===== src/rtl/hpu_pkg.sv =====
// Shared definitions for the L2 allocation-stage blocks.
//   waysel_state_e : way-select FSM states
//   L2_WAY_WTH     : default way-number width
//   L2_WAY_NUM     : default number of ways
//   l2_way_t       : way number at the default width
package hpu_pkg;

  localparam int unsigned L2_WAY_WTH = 2;
  localparam int unsigned L2_WAY_NUM = 1 << L2_WAY_WTH;

  typedef logic [L2_WAY_WTH-1:0] l2_way_t;

  typedef enum logic [1:0] {
    IDLE,
    DECIDE,
    WB,
    RESP
  } waysel_state_e;

endpackage


===== src/rtl/l2_way_penc.sv =====
// Lowest-index priority encoder.
//   vec_i : request vector, bit 0 has highest priority
//   idx_o : index of the lowest set bit (0 when none set)
//   any_o : at least one bit of vec_i is set
module l2_way_penc
  import hpu_pkg::*;
#(
  parameter  int unsigned IDX_WTH = L2_WAY_WTH,
  localparam int unsigned VEC_WTH = 1 << IDX_WTH
) (
  input  logic [VEC_WTH-1:0] vec_i,
  output logic [IDX_WTH-1:0] idx_o,
  output logic               any_o
);

  logic found;

  always_comb begin
    idx_o = '0;
    found = 1'b0;
    for (int unsigned i = 0; i < VEC_WTH; i++) begin
      if (vec_i[i] && !found) begin
        idx_o = IDX_WTH'(i);
        found = 1'b1;
      end
    end
    any_o = found;
  end

endmodule


===== src/rtl/l2_way_select.sv =====
// L2 allocation stage: picks the target way for a lookup (hit way, first
// invalid way, or pseudo-LRU victim), requests a writeback for a dirty
// victim, returns the decision and pulses the LRU update once per request.
//   clk_i / rst_i          : clock, asynchronous active-low reset
//   req_*                  : lookup request (index + hit/valid/dirty vectors)
//   lru_rindex_o / lru_vtm_way_i : LRU victim lookup (same-cycle reply)
//   lru_update_o / lru_windex_o / lru_cur_way_o : LRU update strobe
//   wb_req_o / wb_index_o / wb_way_o / wb_ack_i : dirty-victim writeback
//   rsp_*                  : decision (hit flag, way, index)
// Optional: define L2_WAYSEL_MHIT_CHK_EN to add the sticky multi-hit flag
// err_mhit_o and a one-hot-or-zero check on the hit vector.
module l2_way_select
  import hpu_pkg::*;
#(
  parameter  int unsigned INDEX_WTH = 3,
  parameter  int unsigned WAY_WTH   = L2_WAY_WTH,
  localparam int unsigned WAY_NUM   = 1 << WAY_WTH
) (
  input  logic                 clk_i,
  input  logic                 rst_i,
  input  logic                 req_vld_i,
  output logic                 req_rdy_o,
  input  logic [INDEX_WTH-1:0] req_index_i,
  input  logic [WAY_NUM-1:0]   way_hit_i,
  input  logic [WAY_NUM-1:0]   way_vld_i,
  input  logic [WAY_NUM-1:0]   way_dirty_i,
  output logic [INDEX_WTH-1:0] lru_rindex_o,
  input  logic [WAY_WTH-1:0]   lru_vtm_way_i,
  output logic                 lru_update_o,
  output logic [INDEX_WTH-1:0] lru_windex_o,
  output logic [WAY_WTH-1:0]   lru_cur_way_o,
  output logic                 wb_req_o,
  output logic [INDEX_WTH-1:0] wb_index_o,
  output logic [WAY_WTH-1:0]   wb_way_o,
  input  logic                 wb_ack_i,
  output logic                 rsp_vld_o,
  input  logic                 rsp_rdy_i,
  output logic                 rsp_hit_o,
  output logic [WAY_WTH-1:0]   rsp_way_o,
`ifdef L2_WAYSEL_MHIT_CHK_EN
  output logic                 err_mhit_o,
`endif
  output logic [INDEX_WTH-1:0] rsp_index_o
);

  waysel_state_e state_q, state_d;

  logic [INDEX_WTH-1:0] index_q;
  logic [WAY_NUM-1:0]   hit_q, vld_q, dirty_q;
  logic [WAY_WTH-1:0]   way_q, way_d;
  logic                 sel_hit_q, sel_hit_d;
  logic                 upd_q;

  logic [WAY_WTH-1:0]   hit_idx, inv_idx;
  logic                 hit_any, inv_any;
  logic                 vtm_dirty;

  l2_way_penc #(.IDX_WTH(WAY_WTH)) u_hit_penc (
    .vec_i (hit_q),
    .idx_o (hit_idx),
    .any_o (hit_any)
  );

  l2_way_penc #(.IDX_WTH(WAY_WTH)) u_inv_penc (
    .vec_i (~vld_q),
    .idx_o (inv_idx),
    .any_o (inv_any)
  );

  // Way selection; a writeback is only needed when allocating over a line
  // that is both valid and dirty.
  always_comb begin
    way_d     = lru_vtm_way_i;
    sel_hit_d = 1'b0;
    if (hit_any) begin
      way_d     = hit_idx;
      sel_hit_d = 1'b1;
    end else if (inv_any) begin
      way_d = inv_idx;
    end
    vtm_dirty = !hit_any && vld_q[way_d] && dirty_q[way_d];
  end

  always_ff @(posedge clk_i or negedge rst_i) begin
    if (!rst_i) state_q <= IDLE;
    else        state_q <= state_d;
  end

  always_comb begin
    state_d = state_q;
    case (state_q)
      IDLE:    if (req_vld_i) state_d = DECIDE;
      DECIDE:  state_d = vtm_dirty ? WB : RESP;
      WB:      if (wb_ack_i)  state_d = RESP;
      RESP:    if (rsp_rdy_i) state_d = IDLE;
      default: state_d = IDLE;
    endcase
  end

  always_comb begin
    req_rdy_o     = (state_q == IDLE);
    wb_req_o      = (state_q == WB);
    rsp_vld_o     = (state_q == RESP);
    lru_rindex_o  = index_q;
    lru_update_o  = upd_q;
    lru_windex_o  = index_q;
    lru_cur_way_o = way_q;
    wb_index_o    = index_q;
    wb_way_o      = way_q;
    rsp_hit_o     = sel_hit_q;
    rsp_way_o     = way_q;
    rsp_index_o   = index_q;
  end

  always_ff @(posedge clk_i or negedge rst_i) begin
    if (!rst_i) begin
      index_q   <= '0;
      hit_q     <= '0;
      vld_q     <= '0;
      dirty_q   <= '0;
      way_q     <= '0;
      sel_hit_q <= 1'b0;
      upd_q     <= 1'b0;
    end else begin
      if (state_q == IDLE && req_vld_i) begin
        index_q <= req_index_i;
        hit_q   <= way_hit_i;
        vld_q   <= way_vld_i;
        dirty_q <= way_dirty_i;
      end
      if (state_q == DECIDE) begin
        way_q     <= way_d;
        sel_hit_q <= sel_hit_d;
      end
      // Registered so the strobe lands exactly on the first RESP cycle.
      upd_q <= (state_q != RESP) && (state_d == RESP);
    end
  end

`ifdef L2_WAYSEL_MHIT_CHK_EN
  logic err_mhit_q;

  always_ff @(posedge clk_i or negedge rst_i) begin
    if (!rst_i) begin
      err_mhit_q <= 1'b0;
    end else if (state_q == DECIDE && ((hit_q & (hit_q - WAY_NUM'(1))) != '0)) begin
      err_mhit_q <= 1'b1;
    end
  end

  assign err_mhit_o = err_mhit_q;

  a_hit_onehot0 : assert property (@(posedge clk_i) disable iff (!rst_i)
    (state_q == DECIDE) |-> $onehot0(hit_q))
    else $warning("l2_way_select: multiple way hits at index %0d", index_q);
`endif

endmodule


===== config.mk =====
export PLATFORM = asap7
export DESIGN_NAME = l2_way_select
export DESIGN_NICKNAME = d
export VERILOG_FILES = /design/src/rtl/hpu_pkg.sv /design/src/rtl/l2_way_penc.sv /design/src/rtl/l2_way_select.sv
export SDC_FILE = /design/constraint.sdc
export NUM_CORES = 1
export LEC_CHECK = 0
export ABC_CLOCK_PERIOD_IN_PS = 350
export BUFFER_PORTS_ARGS = -buffer_cell BUFx4_ASAP7_75t_R
export CORE_MARGIN = 2.5
export CORE_UTILIZATION = 55
export CORNER = BC
export DETAILED_ROUTE_END_ITERATION = 10
export GPL_TIMING_DRIVEN = 0
export PLACE_DENSITY = 0.94
export SETUP_SLACK_MARGIN = 2.0
export SYNTH_ARGS = -nofsm -noshare
export SYNTH_HDL_FRONTEND = slang
export SYNTH_HIERARCHICAL = 1
export SYNTH_MINIMUM_KEEP_SIZE = 0
export SYNTH_SLANG_ARGS = --single-unit

===== constraint.sdc =====
# times in ps, capacitances in fF
create_clock -name clk_i -period 350 [get_ports clk_i]
set_input_delay 17.5 -clock clk_i [delete_from_list [all_inputs] [get_ports clk_i]]
set_output_delay 17.5 -clock clk_i [all_outputs]
set_load 1 [all_outputs]

==> results of run 1 <==
worst max-delay path, delay by kind of cell (launching register included):
kind / cells / cell delay, ps
flops: 1 / 61
simple gates: 5 / 111
compound gates: 2 / 38
power by group:
group / leakage, nW / switching [W] / total [W] / internal (W)
clock network: 0.359 / 0.0000295 / 0.0000605 / 0.0000310
logic: 10.2 / 0.000159 / 0.000373 / 0.000214
registers: 2.44 / 0.0000411 / 0.000194 / 0.000153
total: 13.0 / 0.000230 / 0.000628 / 0.000398
stage by stage:
step	total power, W	instances	instance area, µm²	hold WS [ps]
2_1_floorplan	0.000435	154	17.9	0.597
3_3_place_gp	0.000546	236	23.5	26.8
3_5_place_dp	0.000555	236	23.5	26.6
4_1_cts	0.000618	255	25.1	0.0717
5_1_grt	0.000647	258	25.3	4.64
6_report	0.000628	258	25.3	5.54
cell families after synthesis:
family,synth area share
buffers and inverters,0.132
AND/OR/NAND/NOR,0.232
other,0.00256
flip-flops,0.467
AO/OA/AOI/OAI,0.168
cells in the final DEF (no fill, tap or decap):
| cell | netlist | routed |
|---|---|---|
| AND2x2 | 4 | 4 |
| AND3x1 | 2 | 2 |
| AND4x1 | 2 | 2 |
| AO21x1 | 18 | 18 |
| AOI21x1 | 3 | 3 |
| BUFx12 | 0 | 1 |
| BUFx2 | 17 | 38 |
| BUFx3 | 1 | 1 |
| BUFx4 | 0 | 44 |
| DFFASRHQNx1 | 21 | 21 |
| INVx1 | 21 | 21 |
| NAND2x1 | 3 | 3 |
| NAND2x2 | 1 | 1 |
| NOR2x1 | 21 | 21 |
| OA21x2 | 8 | 8 |
| OAI21x1 | 1 | 1 |
| OR2x2 | 2 | 2 |
| OR3x1 | 3 | 3 |
| OR3x2 | 1 | 1 |
| OR4x1 | 2 | 2 |
| OR4x2 | 2 | 2 |
| TIEHIx1 | 1 | 21 |
timing repair:
item,4_1_cts,5_1_grt
hold buffers,15,3
setup buffers,0,0
endpoints found under the hold margin,34,3
resized for setup,0,0
metal layers:
metal | routed length [µm] | GRT usage | up-vias
M7 | 0 | 0 | -
M6 | 0 | 0 | 0
M5 | 28 | 0.0223 | 0
M4 | 76 | 0.0347 | 28
M3 | 274 | 0.120 | 136
M2 | 133 | 0.0844 | 772
M1 | - | - | 560
final timing paths:
| path | end | slack [ps] | cells after the start |
|---|---|---|---|
| hold reg to reg | rsp_hit_o$_DFFE_PN0P_ | 50 | 2 |
| max in group asynchronous | hit_q[3]$_DFFE_PN0P_ | 320 | 3 |
| min in group asynchronous | state_q[0]$_DFF_PN0_ | 14 | 3 |
| setup reg to reg | lru_update_o$_DFF_PN0_ | 129 | 7 |
| setup / recovery | lru_update_o$_DFF_PN0_ | 129 | 7 |
| hold / removal | vld_q[0]$_DFFE_PN0P_ | 6 | 4 |
layout make-up:
cell class	count	area share
buffer	18	0.0524
clock buffer	4	0.0179
inverter	21	0.0363
multi-input combinational	73	0.269
sequential	21	0.315
tap	38	0.0438
tie	21	0.0363
timing repair buffer	62	0.229
cells in the mapped netlist:
cell / number
BUFx3: 1
INVx1: 21
NAND2x1: 3
OR3x1: 3
BUFx2: 17
OR4x1: 2
AND3x1: 2
NAND2x2: 1
DFFASRHQNx1: 21
AND2x2: 4
AND4x1: 2
OR4x2: 2
NOR2x1: 21
OA21x2: 8
AOI21x1: 3
OR3x2: 1
AO21x1: 18
TIEHIx1: 1
OAI21x1: 1
OR2x2: 2
flip-flops by register name, indices dropped and copies added (netlist names):
name,count
lru_cur_way_o,2
lru_rindex_o,3
state_q,2
hit_q,4
rsp_hit_o,1
vld_q,4
lru_update_o,1
dirty_q,4
==> impl.org, run 1 <==
** Flow run
- The tool flagged a number of max-cap violations equal to 0.

** Outcome
- Outcome :: finished clean

** Clock tree
- After clock tree synthesis, the clock-pin slew on the worst setup and hold paths is between 20 and 30 ps.
- CTS tree :: done
- Cts bufs inserted :: 3
- Worst skew pair latency :: 36 ps
- Clock sinks :: 21
- Root Buffer :: BUFx2
- In this run the number of H-tree levels came out at 1.
- The longest clock path from root to sink contains 2 buffers.

** Global routing
- Entering global routing, the biggest net connects 22 pins.
- Global-route wire length before repair :: 751 µm
- Global-route usage over all layers :: 0.0539
- Number of global-route vias before repair :: roughly 1500
- Aggregate global routing overflow :: 0

** Synth
- Share of the synthesized area in the top cell type :: 0.467
- During synthesis, Yosys emitted a total of 34 warnings.
- Biggest area contributors in the synthesized netlist :: DFFASRHQNx1 (47%), NOR2x1 (11%), AO21x1 (9.2%), BUFx2 (7.3%), INVx1 (5.4%)
- Cells after synthesis :: around 130
- Mean post-synth cell area :: about 0.13 µm²
- After synthesis, the netlist uses 20 different library cells.
- Syn Std Cell Area :: between 15 and 20 µm²
- After synthesis the netlist holds a flip-flop and latch count of 21.
- Of the synthesized area, sequential elements account for 0.467.
- Cell type with the largest total area after synthesis :: DFFASRHQNx1

** Placed design
- Global placer's final weighted congestion :: around 0.48
- Post-placement worst setup slack :: roughly 140 ps
- Input and output buffers added on the ports amount to 44.
- Half-perimeter wire length of the detailed placement result :: 353 µm

** Floorplan
- Die area :: ~110 µm²
- The total area inside the core boundary comes to 28.3 µm².
- Die width :: about 11 µm
- I/O pin cnt :: 45
- For this configuration, the core starts out at a cell density of 0.604.
- Cell row count :: 19
- In this run the vertical extent of the chip is between 10 and 15 µm.

** Route
- Total iterations of the first detailed-routing run :: 4
- The detailed router finished its first iteration with 38 violations.
- The count of nets left with antenna violations once routing finished came out at 0.
- Dividing the detail-routed wire length by the instance count gives about 2 µm.
- The routed layout has 1496 vias.
- For this block, the routed nets add up to around 510 µm of wire.
- For this run, design rule violations remaining after detail routing come to 0.
- Vias per std cell :: roughly 5.8

** Pwr
- Dividing total power by cell area gives a power density of 24800 nW/µm².
- In this run the static leakage power is around 13 nW.
- IR analysis of the VDD net gives a maximum drop of around 14000 µV.

** STA
- The routed design could run at a clock period as short as 221 ps.
- Count of endpoints failing setup in the final report :: 0
- Static timing analysis puts the maximum clock frequency at about 4500 MHz.
- Final Hold Violating Endpoints :: 0
- Across all setup checks in the final design, the least slack found is between 100 and 150 ps.
- Worst Max-Slew Pin Slew :: 66.0 ps
- Share of the cycle needed by the critical path after routing :: 0.631
- Count of pins over their slew limit :: 0
- Setup repair after global routing left no endpoint under its margin.
- Headroom to the max-slew limit came out at 0.794.
- For the final routed database, the setup TNS stands at 0 ps.
- Post-route clock skew :: between 2 and 3 ps

** Setup path
- Of all nets on the critical path, the largest fanout is 5.
- Required @ worst endpoint :: roughly 380 ps
- The worst register-to-register path begins at vld_q[3]$_DFFE_PN0P_.
- The setup path with the least slack is of type flop to flop.
- The critical path starts at vld_q[3]$_DFFE_PN0P_.
- Traced cell by cell, the critical path runs through OR4x2, NAND2x2, OA21x2, OR3x1, AND4x1, OA21x2, OR2x2.
- The worst setup path is captured at a flop.
- Data arrival time of the worst path :: between 200 and 250 ps
- Crit start category :: flop
- In this design, the stage delay of the slowest critical-path cell is slightly above 60 ps.
- For this design, the slowest cell found on the critical path is DFFASRHQNx1.
- Most Frequent Cell on Critical Path :: OA21x2

** Final layout
- Total area of multi-input combinational cells :: 6.81 µm²
- In the final layout, the share of cells above drive strength 1 is 0.464.
- Combined flip-flop and latch cell area :: 7.96 µm²
- After the last flow step, the layout net total stands at roughly 240.
- Filler cell count :: 104
- From synthesis to final layout, the design area changed by 48.3%.
- Post-route core utilization :: 0.895
- The number of antenna diodes in the final layout is 0.

** Hold path
- The worst hold path begins at way_vld_i[0].
- The worst hold path belongs to the class input port to flop.
Note: power is estimated with default switching activity, not from simulation.
==> run 2: changes to the inputs <==
--- a/config.mk
+++ b/config.mk
@@ -5,14 +5,14 @@
 export SDC_FILE = /design/constraint.sdc
 export NUM_CORES = 1
 export LEC_CHECK = 0
-export ABC_CLOCK_PERIOD_IN_PS = 350
+export ABC_CLOCK_PERIOD_IN_PS = 220
 export BUFFER_PORTS_ARGS = -buffer_cell BUFx4_ASAP7_75t_R
 export CORE_MARGIN = 2.5
-export CORE_UTILIZATION = 55
+export CORE_UTILIZATION = 51
 export CORNER = BC
 export DETAILED_ROUTE_END_ITERATION = 10
 export GPL_TIMING_DRIVEN = 0
-export PLACE_DENSITY = 0.94
+export PLACE_DENSITY = 0.89
 export SETUP_SLACK_MARGIN = 2.0
 export SYNTH_ARGS = -nofsm -noshare
 export SYNTH_HDL_FRONTEND = slang
==> constraint.sdc (replaced) <==
# times in ps, capacitances in fF
create_clock -name clk_i -period 220 [get_ports clk_i]
set_input_delay 11 -clock clk_i [delete_from_list [all_inputs] [get_ports clk_i]]
set_output_delay 11 -clock clk_i [all_outputs]
set_load 1 [all_outputs]
==> impl.org, run 2 (synthesis results as in run 1) <==
** Outcome
- The run finished with clean final reports.

** Placed design
- Global placer's final weighted congestion :: about 0.47
- Placed instance count :: 238
- Detailed placement finished with a half-perimeter wire length of 352 µm.
- Number of port buffers :: 44

** STA
- Clock skew on the completed layout was measured at 4.32 ps.
- Timing would allow up to ~4800 MHz.
- Setup total negative slack on the finished layout was measured at 0 ps.
- Share of the cycle needed by the critical path after routing :: 0.957
- Count of endpoints failing setup in the final report :: 0
- The count of pins over their slew limit came to 0.
- Fin crit period :: 210 ps
- Final Hold Violating Endpoints :: 0
- At the pin with the least slew margin, the transition time is around 72 ps.
- Relative slew slack :: 0.776
- Setup repair after global routing left no endpoint under its margin.

** Setup path
- Worst path slowest cell :: DFFASRHQNx1
- Data arrival time of the worst path :: around 240 ps
- Number of cells traversed by the worst register-to-register path :: 7
- Most Frequent Cell on Critical Path :: OA21x2
- The critical path in this run is classified as flop to flop.
- Crit start category :: flop
- Of all nets on the critical path, the largest fanout is 5.
- Worst flop-to-flop path endpoint :: lru_update_o$_DFF_PN0_
- Required @ worst endpoint :: between 200 and 250 ps
- Delay of the slowest critical-path stage :: ~55 ps
- Worst setup slack for register-to-register paths :: 10 ps
- Endpoint kind of the worst setup timing path :: flop
- Worst reg2reg path startpoint :: vld_q[3]$_DFFE_PN0P_
- Critical path, cell by cell :: OR4x2, NAND2x2, OA21x2, OR3x1, AND4x1, OA21x2, OR2x2

** Global routing
- Global-route wire length before repair :: 689 µm
- Aggregate global routing overflow :: 0
- The number of global-route vias before repair is between 1000 and 1500.
- Across every metal layer, demand over resource in global routing totals 0.0473.
- Entering global routing, the biggest net connects 22 pins.

** Final layout
- In the final layout, the share of cells above drive strength 1 is 0.482.
- The number of antenna diodes in the final layout is 0.
- The layout has about 150 filler cells.
- In the final layout, the registers with the most flip-flops are dirty_q x4, hit_q x4, vld_q x4.
- Compared with the post-synthesis result, the final layout area differs by 51.7%.
- For this run, the post-layout net count is roughly 250.
- The finished layout holds 268 standard cells, fillers aside.
- Most common cell after layout, fill and taps aside :: BUFx4
- Leading cell types in the layout, fill and taps excluded :: BUFx4 (44), BUFx2 (40)

** Floorplan
- Area of the placeable core :: just over 30 µm²
- Pin placement for this block handled 45 I/O pins.
- The die is between 10 and 15 µm tall.
- The floorplan step defined a die boundary enclosing ~120 µm².
- Cell row count :: 20
- Effective utilization at floorplan :: 0.552
- Die width :: approximately 11 µm

** Route
- Total iterations of the first detailed-routing run :: 4
- Final antenna-violating net count :: 0
- Vias per std cell :: about 5.4
- Total wire length :: ~450 µm
- Average detailed-routed wire length per instance :: roughly 1.7 µm
- Number of DRC markers after the initial detailed-route iteration :: 14
- Routed vias :: 1440
- # DRC :: 0

** Clock tree
- CTS tree :: done
- Clock tree synthesis found a total of 21 sinks.
- In this run, post-CTS repair resized a total of 0 instances.
- Clock-pin slew was measured on the worst setup and hold paths at approximately 28 ps.
- Deepest clock path buffer count :: 2
- CTS built an H-tree with a depth of 1.
- Cts bufs inserted :: 3
- Root Buffer :: BUFx2
- At the later pin of the worst-skew pair, clock insertion delay measures around 36 ps.

** Hold path
- Hold Crit Start :: way_dirty_i[1]
- The path with the worst hold slack has its endpoint at dirty_q[1]$_DFFE_PN0P_.
- In this run the worst hold path is classified as input port to flop.
- The worst hold path was traced through 3 stages.

** Pwr
- Dividing total power by cell area gives a power density of 38200 nW/µm².
- Across the VDD grid, the largest voltage drop is between 20000 and 25000 µV.
- Pleak :: roughly 13 nW

** Flow run
- Max Cap Violations :: 0
==> run 2: cell types whose count changed in the layout (fill, tap and decap cells not counted) <==
cell	delta
BUFx2	+2
BUFx12	-1
BUFx3	+7
==> run 2: routing by layer <==
layer	vias to the layer above	wire length (µm)	global-route usage	share of wire
M7	-	0	0	0
M5	0	32	0.0213	0.072
M1	576	-	-	-
M3	94	214	0.0988	0.48
M2	745	130	0.0765	0.29
M6	0	0	0	0
M4	25	70	0.0354	0.16
==> run 2: worst max-delay path by stage <==
stage / start / endpoint / slack, ps / cells after the start
after detailed placement: vld_q[1]$_DFFE_PN0P_ / lru_update_o$_DFF_PN0_ / 6 / 7
after global routing: vld_q[3]$_DFFE_PN0P_ / lru_update_o$_DFF_PN0_ / 6 / 7
after floorplan: vld_q[1]$_DFFE_PN0P_ / lru_update_o$_DFF_PN0_ / 13 / 7
after global placement: vld_q[1]$_DFFE_PN0P_ / lru_update_o$_DFF_PN0_ / 8 / 7
final: vld_q[3]$_DFFE_PN0P_ / lru_update_o$_DFF_PN0_ / 10 / 7
after CTS: vld_q[1]$_DFFE_PN0P_ / lru_update_o$_DFF_PN0_ / 4 / 7
==> run 2: metrics by stage <==
stage / util / setup WS, ps / power [W] / area, µm² / hold slack [ps]
floorplan: - / 12.9 / 0.000692 / 17.9 / -5.90
global placement: 0.763 / 7.62 / 0.000868 / 23.6 / 20.3
detailed placement: 0.763 / 5.78 / 0.000884 / 23.6 / 20.0
CTS: 0.817 / 3.59 / 0.000956 / 25.3 / 2.64
global route: 0.837 / 6.23 / 0.00103 / 25.9 / 1.91
finish: 0.837 / 9.57 / 0.000990 / 25.9 / 1.66
==> run 2: timing repair <==
action	in CTS	in global routing
setup buffers	0	7
endpoints found under the setup margin	0	2
endpoints found under the hold margin	37	0
hold buffers	19	0
==> run 2: power breakdown <==
part           internal, W  switching, W
clock network    0.0000244     0.0000432
registers         0.000244     0.0000526
logic             0.000369      0.000257
==> run 2: area by class of cell <==
cell class	count	area, µm²	area share
timing repair buffer	70	6.49	0.251
multi-input combinational	73	6.81	0.263
inverter	21	0.919	0.0355
clock buffer	4	0.292	0.0113
buffer	18	1.33	0.0513
sequential	21	7.96	0.308
tap	40	1.17	0.0451
tie	21	0.919	0.0355
==> run 2: worst max-delay path, delay by kind of cell, from the launching register on <==
kind / cells / cell delay [ps]
AND/OR/NAND/NOR: 5 / 107
AO/OA/AOI/OAI: 2 / 37
flip-flops: 1 / 55
==> run 3: changes to the inputs <==
--- a/config.mk
+++ b/config.mk
@@ -8,11 +8,12 @@
 export ABC_CLOCK_PERIOD_IN_PS = 220
 export BUFFER_PORTS_ARGS = -buffer_cell BUFx4_ASAP7_75t_R
 export CORE_MARGIN = 2.5
-export CORE_UTILIZATION = 51
+export CORE_UTILIZATION = 53
 export CORNER = BC
+export CTS_BUF_LIST = BUFx4_ASAP7_75t_R
 export DETAILED_ROUTE_END_ITERATION = 10
 export GPL_TIMING_DRIVEN = 0
-export PLACE_DENSITY = 0.89
+export PLACE_DENSITY = 0.91
 export SETUP_SLACK_MARGIN = 2.0
 export SYNTH_ARGS = -nofsm -noshare
 export SYNTH_HDL_FRONTEND = slang
==> impl.org, run 3 (synthesis results as in run 1) <==
** Clock tree
- The longest clock path from root to sink contains 2 buffers.
- TritonCTS built the clock tree.
- TritonCTS created 3 clock buffers.
- The tree built by TritonCTS fans out to 21 sinks.
- CTS built an H-tree with a depth of 1.
- In this run the clock root is driven by a BUFx4.
- Number of gates resized after cts :: 0
- Clock-pin slew was measured on the worst setup and hold paths at 19 ps.
- The later pin in the worst-skew pair is clocked with a latency of between 30 and 40 ps.

** Outcome
- Violated checks :: hold timing
- The run finished, with violations left.

** Placed design
- Half-perimeter wire length of the detailed placement result :: ~340 µm
- At the end of routability-driven placement, the weighted congestion stood at roughly 0.48.
- OpenSTA, run right after detailed placement, puts the worst setup slack at roughly 6.6 ps.
- Number of port buffers :: 44

** Flow run
- Max Cap Violations :: 0

** STA
- Relative slew slack :: 0.773
- In the finished design, the share of the clock period the worst path needs comes to 0.977.
- Count of pins over their slew limit :: 0
- At the pin with the least slew margin, the transition time is between 70 and 80 ps.
- Final Hold Violating Endpoints :: 1
- Setup total negative slack on the finished layout was measured at 0 ps.
- Achievable Freq :: about 4700 MHz
- Post-route clock skew :: roughly 2.3 ps
- The routed design could run at a clock period as short as roughly 220 ps.
- Setup repair after global routing left no endpoint under its margin.
- Count of endpoints failing setup in the final report :: 0
- The tightest hold path in the finished design has a slack of -0.678 ps.
- The worst path meets setup with just under 5 ps of slack.

** Route
- # DRC :: 0
- The detailed router finished its first iteration with 13 violations.
- Dividing the detail-routed wire length by the instance count gives ~1.8 µm.
- Vias per std cell :: 5.68
- For this block, the routed nets add up to 498 µm of wire.
- The final route contains between 1500 and 2000 vias.
- Final antenna-violating net count :: 0
- Total iterations of the first detailed-routing run :: 3

** Final layout
- The area growth from synthesis to layout is 54.0%.
- Most common cell after layout, fill and taps aside :: BUFx4
- Filler cell count :: 115
- Leading cell types in the layout, fill and taps excluded :: BUFx4 (47), BUFx2 (44)
- Share of post-route cells with drive strength above 1 :: 0.494
- The largest registers in the layout are dirty_q x4, hit_q x4, vld_q x4.
- The final layout contains 256 nets.
- The repair_antennas step left the layout with diodes totalling 0.

** Floorplan
- Die area :: around 110 µm²
- Area of the placeable core :: between 30 and 40 µm²
- Die width :: between 10 and 15 µm
- In this run the vertical extent of the chip is between 10 and 15 µm.
- During I/O placement, the number of pins put on the boundary was 45.
- Effective utilization at floorplan :: 0.563
- Cell row count :: 20

** Global routing
- Largest net degree at the start of global routing :: 22
- Across every metal layer, demand over resource in global routing totals 0.0505.
- The first global-routing pass estimated around 730 µm of wire.
- Aggregate global routing overflow :: 0
- The number of global-route vias before repair is ~1500.

** Pwr
- Pleak :: approximately 14 nW
- For this design the ratio of total power to cell area is ~38000 nW/µm².
- Total power for the finished layout comes to between 0.0009 and 0.001 W.
- Largest voltage drop on the vdd net :: about 22000 µV

** Setup path
- By startpoint and endpoint, the worst setup path is classified as flop to flop.
- The worst setup path is launched from a flop.
- At the worst endpoint, the arrival time is between 200 and 250 ps.
- The worst setup path is captured at a flop.
- For the worst setup path, the data required time is 249 ps.
- The critical path starts at vld_q[0]$_DFFE_PN0P_.
- Number of cells traversed by the worst register-to-register path :: 7
- Highest net fanout along the worst path :: 5
- Worst setup slack for register-to-register paths :: a little under 5 ps
- In this run the critical register-to-register path is launched from vld_q[0]$_DFFE_PN0P_.

** Hold path
- The min-delay analysis places its worst path in the category input port to flop.
- Worst Hold Depth :: 3
- Hold Crit Start :: way_hit_i[1]
-- run 3: cell types whose count changed in the layout (fill, tap and decap cells not counted) --
| cell | before | now |
|---|---|---|
| BUFx2 | 40 | 44 |
| INVx2 | 0 | 1 |
| BUFx3 | 8 | 5 |
| BUFx4 | 44 | 47 |
-- run 3: worst max-delay path, stage by stage, from the launching register on --
cell and delay, ps:
DFFASRHQNx1 56, OR4x2 45, NAND2x2 15, OA21x2 21, OR3x1 14, AND4x1 22
OA21x2 17, OR2x2 13
-- run 3: per-stage QoR --
stage / utilization / cells / cell area (µm²)
final: 0.866 / 273 / 26.3
after global routing: 0.866 / 273 / 26.3
after CTS: 0.848 / 266 / 25.7
after detailed placement: 0.778 / 238 / 23.6
after global placement: 0.778 / 238 / 23.6
after floorplan: - / 154 / 17.9
-- run 3: layout make-up --
type | count | area (µm²) | share of cell area
Buffer | 18 | 1.33 | 0.0505
Clock buffer | 3 | 0.306 | 0.0117
Clock inverter | 1 | 0.0583 | 0.00222
Inverter | 21 | 0.919 | 0.0350
Multi-Input combinational cell | 73 | 6.81 | 0.259
Sequential cell | 21 | 7.96 | 0.303
Tap cell | 40 | 1.17 | 0.0444
Tie cell | 21 | 0.919 | 0.0350
Timing Repair Buffer | 75 | 6.81 | 0.259
-- run 3: what timing repair did --
item                                   in CTS  in global routing
endpoints found under the hold margin      37                  3
hold buffers                               24                  3
setup endpoints to repair                   0                  2
setup buffers                               0                  4
-- run 3: per-layer routing --
layer  wire length (µm)  track usage  part of all wire
M4                   68       0.0339              0.14
M2                  149       0.0863              0.30
M5                   36       0.0278             0.072
M7                    0            0                 0
M6                    0            0                 0
M3                  243        0.101              0.49
-- run 3: worst paths after layout --
kind                                               end
worst max-delay path            lru_update_o$_DFF_PN0_
worst min-delay path              hit_q[1]$_DFFE_PN0P_
worst max register to register  lru_update_o$_DFF_PN0_
worst min register to register   rsp_hit_o$_DFFE_PN0P_
max in group asynchronous         hit_q[3]$_DFFE_PN0P_
min in group asynchronous       lru_update_o$_DFF_PN0_
-- run 3: where the power goes --
| part | total, W | switching, W | internal, W |
|---|---|---|---|
| clock network | 0.0000819 | 0.0000475 | 0.0000344 |
| registers | 0.000303 | 0.0000591 | 0.000244 |
| logic | 0.000614 | 0.000255 | 0.000359 |
| total | 0.000999 | 0.000361 | 0.000637 |
